$ cat config.mk
export PLATFORM = ihp-sg13g2
export DESIGN_NAME = mem_stage_lsu
export DESIGN_NICKNAME = d
export VERILOG_FILES = /design/src/rtl/mem_stage_lsu.sv
export SDC_FILE = /design/constraint.sdc
export NUM_CORES = 1
export LEC_CHECK = 0
export ABC_AREA = 1
export BUFFER_PORTS_ARGS = -buffer_cell sg13g2_buf_2
export CORE_MARGIN = 25
export CORE_UTILIZATION = 51
export DETAILED_ROUTE_END_ITERATION = 7
export GPL_ROUTABILITY_DRIVEN = 0
export PLACE_DENSITY_LB_ADDON = 0.1
export SYNTH_ARGS = -nofsm -noshare
export SYNTH_HDL_FRONTEND = slang
export SYNTH_SLANG_ARGS = --single-unit
$ cat constraint.sdc
create_clock -name LSU_clk -period 3.1 [get_ports LSU_clk]
set_clock_uncertainty 0.15 [all_clocks]
set_input_delay 0.155 -clock LSU_clk [delete_from_list [all_inputs] [get_ports LSU_clk]]
set_output_delay 0.155 -clock LSU_clk [all_outputs]
set_load 0.02 [all_outputs]
$ cat src/rtl/mem_stage_lsu.sv
// mem_stage_lsu
// Load/store unit for the MEM stage. Accepts one aligned load or store from
// EX, builds byte lanes and enables, then holds a single request on the
// memory bus until mem_ack or until the wait-cycle budget runs out.
//
// Ports:
//   LSU_clk, LSU_rst            clock, asynchronous active-high reset
//   valid_E, ld_E, st_E         EX-stage instruction qualifiers
//   byte_E .. half_wordU_E      one-hot access size flags
//   ALU_out_E, rs2_data_E       effective address and store data
//   flush_i                     kill the in-flight access result
//   mem_req/we/addr/wdata/be    memory request channel (held while waiting)
//   mem_ack, mem_rdata          memory completion and raw read word
//   mem_read_data_M             last completed load word (raw)
//   mem_access_addr_1_0_bits_M  low address bits of the last accepted access
//   stall_o                     upstream pipeline hold
//   done_o, misalign_o, bus_err_o  one-cycle status pulses
module mem_stage_lsu #(
  parameter int unsigned TIMEOUT_CYCLES = 255
) (
  input  logic        LSU_clk,
  input  logic        LSU_rst,
  input  logic        valid_E,
  input  logic        ld_E,
  input  logic        st_E,
  input  logic        byte_E,
  input  logic        half_word_E,
  input  logic        full_word_E,
  input  logic        byteU_E,
  input  logic        half_wordU_E,
  input  logic [31:0] ALU_out_E,
  input  logic [31:0] rs2_data_E,
  input  logic        flush_i,
  output logic        mem_req,
  output logic        mem_we,
  output logic [29:0] mem_addr,
  output logic [31:0] mem_wdata,
  output logic [3:0]  mem_be,
  input  logic        mem_ack,
  input  logic [31:0] mem_rdata,
  output logic [31:0] mem_read_data_M,
  output logic [1:0]  mem_access_addr_1_0_bits_M,
  output logic        stall_o,
  output logic        done_o,
  output logic        misalign_o,
  output logic        bus_err_o
);

  localparam int CNT_W = (TIMEOUT_CYCLES < 2) ? 1 : $clog2(TIMEOUT_CYCLES + 1);

  typedef enum logic {S_IDLE, S_WAIT} state_t;

  state_t             state_reg, state_next;
  logic [CNT_W-1:0]   cnt_reg;
  logic               kill_reg;
  logic               we_reg;
  logic               ld_reg;
  logic               done_reg;
  logic               bus_err_reg;

  logic               is_mem, is_byte, is_half, is_word;
  logic               misaligned, accept, misalign_hit;
  logic               cnt_hit, timeout, ack_done, kill_now;
  logic [3:0]         be_next;
  logic [31:0]        wdata_next;

  assign is_mem  = valid_E & (ld_E | st_E);
  assign is_byte = byte_E | byteU_E;
  assign is_half = half_word_E | half_wordU_E;
  assign is_word = full_word_E;

  assign misaligned = (is_half & ALU_out_E[0]) | (is_word & (|ALU_out_E[1:0]));

  // Reset gates the combinational decode so that every output reads 0 while
  // LSU_rst is high, even if EX keeps presenting an access.
  assign accept       = ~LSU_rst & (state_reg == S_IDLE) & is_mem & ~flush_i & ~misaligned;
  assign misalign_hit = ~LSU_rst & (state_reg == S_IDLE) & is_mem & ~flush_i &  misaligned;

  // The timeout fires on the WAIT cycle whose edge would bring the counter
  // to TIMEOUT_CYCLES; an ack in that same cycle wins.
  assign cnt_hit  = (cnt_reg == CNT_W'(TIMEOUT_CYCLES - 1));
  assign ack_done = (state_reg == S_WAIT) & mem_ack;
  assign timeout  = (state_reg == S_WAIT) & ~mem_ack & cnt_hit;
  // A flush arriving together with the ack still kills the result.
  assign kill_now = kill_reg | flush_i;

  // Store lane generation; loads read the whole word.
  always_comb begin
    be_next    = 4'b1111;
    wdata_next = 32'h0;
    if (st_E) begin
      if (is_byte) begin
        be_next    = 4'b0001 << ALU_out_E[1:0];
        wdata_next = {4{rs2_data_E[7:0]}};
      end else if (is_half) begin
        be_next    = ALU_out_E[1] ? 4'b1100 : 4'b0011;
        wdata_next = {2{rs2_data_E[15:0]}};
      end else begin
        be_next    = 4'b1111;
        wdata_next = rs2_data_E;
      end
    end
  end

  // FSM: state register
  always_ff @(posedge LSU_clk or posedge LSU_rst) begin
    if (LSU_rst) state_reg <= S_IDLE;
    else         state_reg <= state_next;
  end

  // FSM: next state
  always_comb begin
    state_next = state_reg;
    case (state_reg)
      S_IDLE:  if (accept) state_next = S_WAIT;
      S_WAIT:  if (mem_ack || timeout) state_next = S_IDLE;
      default: state_next = S_IDLE;
    endcase
  end

  // FSM: outputs
  always_comb begin
    mem_req    = (state_reg == S_WAIT);
    mem_we     = (state_reg == S_WAIT) & we_reg;
    stall_o    = accept | ((state_reg == S_WAIT) & ~mem_ack);
    misalign_o = misalign_hit;
  end

  assign done_o    = done_reg;
  assign bus_err_o = bus_err_reg;

  // Request latch, wait counter, kill flag and result registers.
  always_ff @(posedge LSU_clk or posedge LSU_rst) begin
    if (LSU_rst) begin
      mem_addr                   <= '0;
      mem_wdata                  <= '0;
      mem_be                     <= '0;
      we_reg                     <= 1'b0;
      ld_reg                     <= 1'b0;
      cnt_reg                    <= '0;
      kill_reg                   <= 1'b0;
      mem_read_data_M            <= '0;
      mem_access_addr_1_0_bits_M <= '0;
      done_reg                   <= 1'b0;
      bus_err_reg                <= 1'b0;
    end else begin
      done_reg    <= ack_done & ~kill_now;
      bus_err_reg <= timeout;
      if (accept) begin
        mem_addr                   <= ALU_out_E[31:2];
        mem_wdata                  <= wdata_next;
        mem_be                     <= be_next;
        we_reg                     <= st_E;
        ld_reg                     <= ld_E;
        mem_access_addr_1_0_bits_M <= ALU_out_E[1:0];
        cnt_reg                    <= '0;
        kill_reg                   <= 1'b0;
      end else if (state_reg == S_WAIT) begin
        if (mem_ack) begin
          if (ld_reg && !kill_now) mem_read_data_M <= mem_rdata;
          kill_reg <= 1'b0;
        end else if (timeout) begin
          kill_reg <= 1'b0;
        end else if (flush_i) begin
          kill_reg <= 1'b1;
        end
        if (!mem_ack && cnt_reg != CNT_W'(TIMEOUT_CYCLES))
          cnt_reg <= cnt_reg + CNT_W'(1);
      end
    end
  end

endmodule

Yosys cells after proc, flatten, opt, wreduce, memory -nomap -nowiden
Index checks and enable logic that the tools add are counted.
Storage, ports and cells
  bits in registers: 114
  output and inout port bits: 106
  word-level logic and storage cells: 72
Operators by class
  $add $sub $neg: 1
  equality and inequality tests: 2
  shift operators: 1
  muxes and demuxes: 18
  bitwise operators: 26
  reductions and logical operators: 12
Operators with widths (count)
  2-to-1 mux 32 bit: 3
  2-to-1 mux 8 bit: 3
  2-to-1 mux 4 bit: 4
  bitwise AND 1 bit: 13
  adder 8 x 1 -> 8 bit (second input constant): 1
  equality test 8 bit (second input constant): 1
  inequality test 8 bit (second input constant): 1
  2-to-1 mux 1 bit: 7
  NOT 1 bit: 7
  OR 1 bit: 6
  AND reduction 2 bit: 2
  AND reduction 4 bit: 1
  nonzero test 2 bit: 2
  nonzero test 4 bit: 1
  << shifter 1 x 2 -> 4 bit (first input constant): 1
  logical AND 1 bit: 2
  zero test 1 bit: 2
  case mux 1 bit (2 select lines): 1
  OR reduction 2 bit: 1
  logical OR 1 bit: 1

Logic depth before layout (Yosys ltp)
Gate-level depths: netlist of run 1.
  depth after elaboration: 7
  gate-level depth with buffers: 11

Worst setup path after synthesis of run 1
No wires, ideal clock.
  kind: reg2out
  from: register state_reg, in the netlist mem_req
  to: output stall_o
  arrival time: 0.806 ns
  required time: 2.795 ns
  setup slack: 1.989 ns
  stages on the path, launching flop included: 8
  path buffers: 2
  path through: dfrbpq_1 nor2_1 nand2_1 nor2_1 nand2_2 buf_8 buf_8 nand2_1
On the way
  longest elaborated chain between the ends: 6
  elaborated cells between the ends (all ways): 7
RTL lines
  start: declaration: RTL line 53  | state_t state_reg, state_next;
  start signal: assignment: RTL line 108  | else state_reg <= state_next;
  NOT 1 bit
  bitwise AND 1 bit (4 in a row): RTL line 76  | assign accept = ~LSU_rst & (state_reg == S_IDLE) & is_mem & ~flush_i & ~misaligned;
  OR 1 bit *: RTL line 125  | stall_o = accept | ((state_reg == S_WAIT) & ~mem_ack);
  end: declaration: RTL line 43  | output logic stall_o,
Every way passes the cells marked *; elsewhere a longest branch is shown, timed or not.

Worst setup path in the final report of run 1
  from: register state_reg, in the netlist mem_req
  to: register mem_addr[4]
On the way
  longest elaborated chain between the ends: 5
RTL lines
  NOT 1 bit
  bitwise AND 1 bit (4 in a row): RTL line 76
  end signal: assignment: RTL line 150  | mem_addr <= ALU_out_E[31:2];
  end: declaration: RTL line 36  | output logic [29:0] mem_addr,
No other way between the ends.
A chain may end at the register's enable or synchronous reset.

==> run_results.csv, run 1 <==
group,metric,value,unit
run_status,status,"finished with violations",
run_status,failed_checks,"fanout limit",
clock_network,cts_setup_buffers,0,
route,metal2Wirelength,15.03,mm
critical_path,cp_top_family,"buffers and inverters",
clock_network,clk_path_buf_depth,3,
synthesis,avgSynthCellArea,18.18,um^2
critical_path,cp_max_fo,8,
sta,layout_setup_ws,1270,ps
sta,slew_headroom,87.04,%
final_layout,layout.cells.most_common,"buf_2",
route,via_per_inst,5.242,
power_and_ir_drop,power_frac_clock,27.6,%
critical_path,crit_arrival,1960,ps
floorplan,coreArea,18810,um^2
sta,post-route-period-util,59.04,%
sta,worst_pin_slew,324.9,ps
grt,overflow,0,
critical_path,cp-end-kind,"flip-flop",
power_and_ir_drop,power_density,319.7,nW/um^2
floorplan,start_util,52.20,%
critical_path,max_stage_delay,220,ps
floorplan,std_cell_rows,36,
job,cap_violations,0,
final_layout,n_antenna_cell,0,
sta,min_period,1830,ps
sta,hold_viol_final,0,
clock_network,ctsHoldBuffers,105,
power_and_ir_drop,intPower,0.003516,W
critical_path,rrSetupSlack,1270,ps
route,first_pass_iters,4,
critical_path,worst_path_max_delay_cell,"dfrbpq_1",
clock_network,tritoncts.num_buffers,49,
synthesis,yosysWarnings,1,
floorplan,nWellTaps,0,
grt,grt.total_usage,9.602,%
placement,portBuffers,213,
clock_network,clkLatencyLatePin,420,ps
clock_network,cts_resized,0,
final_layout,syn2layout_area_growth,43.51,%
grt,antenna_found_initial,0,
final_layout,final_util,74.91,%
synthesis,syn_inst,540,
placement,dp_hpwl,18.94,mm
route,wl_per_cell,27.46,um
floorplan,chipWidth,188.8,um
power_and_ir_drop,p_comb_share,17.3,%
grt,grt_max_degree,17,
power_and_ir_drop,swShare,21.95,%
synthesis,syn-num-nets,648,
clock_network,cts_sinks,114,
synthesis,ys_seq_area_share,56.87,%
clock_network,cts_root_buf,"buf_4",
final_layout,layout_common_cells,"213 x buf_2, 114 x dfrbpq_1, 105 x dlygate4sd3_1",
synthesis,ys_types,26,
route,route.metal4.wl,526,um
sta,setup_viol,0,
critical_path,critical_path_class,"flip-flop to flip-flop",
critical_path,worst_ep_required_time,3230,ps
power_and_ir_drop,power.switching,0.0009886,W
sta,timing.fmax,546.4,MHz
floorplan,die_area,35630,um^2
clock_network,clkTransAtPathRegs,40,ps
floorplan,num_io_pins,214,
route,routed_wl,26.00,mm
power_and_ir_drop,peakVddDrop,5948,uV
route,drc,0,
worst_hold_path,min_path_type,"input port to flip-flop",
route,drtIter0Drc,250,
route,ant_nets,0,
floorplan,dieHeight,188.8,um
sta,rsz0062_at_grt,"false",
grt,grt_pass1_wl,38.32,mm
final_layout,nets,1043,
final_layout,fillCellCount,805,
critical_path,path_cells,"nor2_1 -> nand2_1 -> nor2_1 -> nand2_2 -> buf_1 -> buf_1 -> buf_1 -> buf_1 -> buf_1 -> o21ai_1",
synthesis,synth_area,9820,um^2
power_and_ir_drop,p_leak,420.1,nW
grt,grt_pass1_vias,5128,
critical_path,crit_buf_inv,5,
critical_path,cp-start-kind,"flip-flop",
critical_path,critPathMostFrequentCell,"buf_1",
final_layout,drive_gt1_share,32.63,%
route,num_vias,4964,
sta,fin_setup_tns,0,ps
sta,drv_fanout,1,
final_layout,top_regs,"mem_read_data_M x32, mem_wdata x32, mem_addr x30",
clock_network,cts_tree,"built",
route,highest_layer,"Metal4",
placement,dp_slack,1261,ps
route,metal3_length,10.44,mm
synthesis,ys_ff_latch,114,
power_and_ir_drop,power_frac_seq,55.2,%
sta,drv_slew,0,
sta,hold_ws,54.37,ps
power_and_ir_drop,power,0.004505,W
clock_network,htree_levels,5,
area by class of cell:
cell class                      count  area [um^2]  share of cell area, %
Clock inverter                     14        76.20                 0.5408
Clock buffer                       49        856.4                  6.077
Multi-Input combinational cell    311         3054                  21.67
Inverter                           89        497.1                  3.528
Sequential cell                   114         5585                  39.63
Timing Repair Buffer              370         4024                  28.56
stage by stage:
stage | instances | instance area, um^2
2_1_floorplan | 540 | 9820
3_3_place_gp | 779 | 11450
3_5_place_dp | 779 | 11450
4_1_cts | 947 | 14090
5_1_grt | 947 | 14090
6_report | 947 | 14090
Yosys cell counts:
| cell | count | area (um^2) |
|---|---|---|
| a21o_1 | 1 | 12.70 |
| a21oi_1 | 3 | 27.22 |
| and3_1 | 1 | 12.70 |
| buf_16 | 6 | 272.2 |
| buf_2 | 1 | 9.072 |
| buf_4 | 5 | 72.58 |
| buf_8 | 14 | 330.2 |
| dfrbpq_1 | 114 | 5585 |
| inv_1 | 88 | 479.0 |
| inv_8 | 1 | 18.14 |
| mux2_1 | 32 | 580.6 |
| nand2_1 | 87 | 631.4 |
| nand2_2 | 40 | 435.5 |
| nand2b_1 | 6 | 54.43 |
| nand2b_2 | 1 | 14.52 |
| nand3_1 | 8 | 72.58 |
| nand4_1 | 3 | 32.66 |
| nor2_1 | 14 | 101.6 |
| nor2_2 | 1 | 10.89 |
| nor2b_1 | 1 | 9.072 |
| nor2b_2 | 2 | 25.40 |
| nor3_1 | 11 | 99.79 |
| nor3_2 | 2 | 32.66 |
| o21ai_1 | 96 | 870.9 |
| xnor2_1 | 1 | 14.52 |
| xor2_1 | 1 | 14.52 |
logic make-up after synthesis:
kind of cell	Yosys count	share of synthesized area (%)
DFF	114	56.87
AOI/OAI and AO/OA	100	9.276
buffers and inverters	115	12.03
muxes	32	5.913
and+or+nand+nor	177	15.61
xor gates and xnor gates	2	0.2956
tightest hold or removal path: stages:
cell	delay, ps
buf_2	50
nor2_1	110
nor2_1	110
o21ai_1	70
nand2_1	40
o21ai_1	40
worst paths after layout:
kind                            cells after the start             to         start
worst max-delay path                               10    mem_addr[4]       mem_req
worst min-delay path                                6      mem_be[3]       byteU_E
worst max register to register                     10    mem_addr[4]       mem_req
worst min register to register                      2   mem_addr[26]  mem_addr[26]
max in group asynchronous                           7  mem_wdata[11]       LSU_rst
min in group asynchronous                           3   mem_addr[16]       LSU_rst
routing by layer:
layer | vias to the layer above | GRT usage (%)
Metal1 | 2599 | -
Metal3 | 92 | 13.71
Metal5 | - | 0
Metal2 | 2273 | 25.89
Metal4 | 0 | 0.1979
power by group through the flow:
stage / clock network [W] / registers [W] / logic, W
floorplan: 0 / 0.00264 / 0.000224
global placement: 0 / 0.00249 / 0.000693
detailed placement: 0 / 0.00250 / 0.000702
CTS: 0.00125 / 0.00249 / 0.000784
global route: 0.00134 / 0.00251 / 0.000842
finish: 0.00124 / 0.00249 / 0.000777
Note: power is estimated with default switching activity, not from simulation.
==> run 2: changes to the inputs <==
--- a/config.mk
+++ b/config.mk
@@ -8,7 +8,7 @@
 export ABC_AREA = 1
 export BUFFER_PORTS_ARGS = -buffer_cell sg13g2_buf_2
 export CORE_MARGIN = 25
-export CORE_UTILIZATION = 51
+export CORE_UTILIZATION = 46
 export DETAILED_ROUTE_END_ITERATION = 7
 export GPL_ROUTABILITY_DRIVEN = 0
 export PLACE_DENSITY_LB_ADDON = 0.1
==> constraint.sdc (replaced) <==
create_clock -name LSU_clk -period 1.45 [get_ports LSU_clk]
set_clock_uncertainty 0.15 [all_clocks]
set_input_delay 0.0725 -clock LSU_clk [delete_from_list [all_inputs] [get_ports LSU_clk]]
set_output_delay 0.0725 -clock LSU_clk [all_outputs]
set_load 0.02 [all_outputs]
==> run 2 against run 1 <==
Net effect:
- die area increased by 7.9%
- count of clock-buffer cells in the layout is the same
- sequential power up 110%
- sequential share of layout area down 2.8 points
- the flow still finishes with violations (fanout limit)
- total power rose to 2.6 times the previous value
- final area rose by 7.6%
==> run_results.csv, run 2 (synthesis gave the netlist of run 1 again) <==
group,metric,value,unit
sta,slew_headroom,89.05,%
critical_path,worst_ep_required_time,1230,ps
route,highest_layer,"Metal5",
sta,hold_viol_final,0,
floorplan,chipWidth,196.1,um
grt,grt.total_usage,8.696,%
final_layout,nets,1066,
critical_path,cp-end-kind,"output pin",
floorplan,dieHeight,196.1,um
grt,antenna_found_initial,0,
route,wl_per_cell,26.42,um
route,ant_nets,0,
critical_path,cp_max_fo,6,
run_status,failed_checks,"fanout limit",
clock_network,htree_levels,5,
placement,dp_hpwl,18.83,mm
critical_path,worst_path_max_delay_cell,"dlygate4sd3_1",
clock_network,cts_tree,"built",
final_layout,layout_common_cells,"217 x buf_2, 114 x dfrbpq_1, 106 x dlygate4sd3_1",
final_layout,syn2layout_area_growth,54.42,%
sta,rsz0062_at_grt,"true",
power_and_ir_drop,p_leak,512.7,nW
placement,dp_slack,113.1,ps
route,metal3_length,10.77,mm
sta,worst_pin_slew,274.5,ps
sta,post-route-period-util,95.14,%
clock_network,cts_sinks,114,
floorplan,num_io_pins,214,
sta,drv_slew,0,
grt,overflow,0,
route,first_pass_iters,4,
grt,grt_max_degree,17,
clock_network,tritoncts.num_buffers,49,
route,drtIter0Drc,291,
critical_path,critPathMostFrequentCell,"nand2_2",
clock_network,cts_root_buf,"buf_8",
route,metal2Wirelength,14.47,mm
route,num_vias,5035,
route,via_per_inst,5.191,
critical_path,max_stage_delay,380,ps
placement,portBuffers,213,
critical_path,rrSetupSlack,90,ps
final_layout,drive_gt1_share,34.12,%
sta,drv_fanout,1,
final_layout,layout.cells.most_common,"buf_2",
clock_network,clk_path_buf_depth,3,
run_status,status,"finished with violations",
critical_path,crit_arrival,1160,ps
clock_network,clkTransAtPathRegs,20,ps
critical_path,critical_path_class,"input port to output pin",
final_layout,n_antenna_cell,0,
grt,grt_pass1_wl,38.14,mm
worst_hold_path,min_path_type,"input port to flip-flop",
grt,grt_pass1_vias,5355,
final_layout,top_regs,"mem_read_data_M x32, mem_wdata x32, mem_addr x30",
sta,min_period,1380,ps
critical_path,path_cells,"dlygate4sd3_1 -> buf_2 -> inv_1 -> nand2_1 -> nand2_2 -> nand2_2 -> buf_8 -> buf_16 -> buf_16 -> nand2_2 -> buf_8",
sta,timing.fmax,724.9,MHz
route,routed_wl,25.63,mm
floorplan,start_util,47.00,%
floorplan,coreArea,20890,um^2
route,route.metal4.wl,375,um
power_and_ir_drop,peakVddDrop,8549,uV
job,cap_violations,0,
sta,hold_ws,31.42,ps
power_and_ir_drop,power_density,762.9,nW/um^2
sta,layout_setup_ws,70.47,ps
clock_network,clkLatencyLatePin,350,ps
floorplan,std_cell_rows,38,
critical_path,cp-start-kind,"input port",
route,drc,0,
sta,setup_viol,0,
floorplan,nWellTaps,0,
floorplan,die_area,38460,um^2
-- run 2: changes by cell type in the layout (fill, tap and decap cells not counted), moves of 3 or more --
cell	delta
buf_16	+18
buf_1	+6
buf_8	+24
buf_4	-31
buf_2	+4
nor2_1	-3
nor2_2	+3
-- run 2: per-layer routing --
metal,track usage (%),vias to the layer above
Metal2,22.50,2302
Metal3,13.17,71
Metal5,0,-
Metal4,0.1485,2
Metal1,-,2660
-- run 2: worst paths after layout --
check	startpoint	end	cells past startpoint
max	ALU_out_E[0]	stall_o	11
min reg2reg	mem_addr[26]	mem_addr[26]	2
min in group asynchronous	LSU_rst	mem_wdata[4]	4
min	byteU_E	mem_wdata[29]	7
max in group asynchronous	LSU_rst	mem_addr[11]	6
max reg2reg	mem_req	mem_read_data_M[0]	6
-- run 2: area by class of cell --
| class | instances | area (um^2) |
|---|---|---|
| multi-input cells | 311 | 3079 |
| clock inverters | 14 | 76.20 |
| fillers | 902 | 5728 |
| flip-flops and latches | 114 | 5585 |
| clock buffers | 49 | 1504 |
| inverters | 89 | 499.0 |
| repair buffers | 393 | 4420 |
-- run 2: power by group --
part	internal, W	switching (W)
sequential	0.00510	0.000234
clock	0.00329	0.00126
combinational	0.000803	0.000883
total	0.00919	0.00238
-- run 2: repair_timing --
action | CTS | global route
hold endpoints to repair | 125 | 0
hold buffers | 107 | 0
setup buffers | 5 | 8
gates resized for setup | 10 | 11
pin swaps | 1 | 3
endpoints found under the setup margin | 1 | 11
-- run 2: metrics by stage --
step	std cells	TNS [ps]	power [W]	instance area [um^2]	util [%]
after floorplan	540	0	0.006109	9821	-
after global placement	789	0	0.006813	11620	55.61
after detailed placement	789	0	0.006839	11620	55.61
after CTS	964	0	0.01160	15050	72.03
after global routing	970	-22.04	0.01197	15160	72.58
final	970	0	0.01157	15160	72.58
-- run 2: critical path, delay by kind of cell --
kind | cells | cell delay [ps]
AND/OR/NAND/NOR | 4 | 230
buffers and inverters | 7 | 860
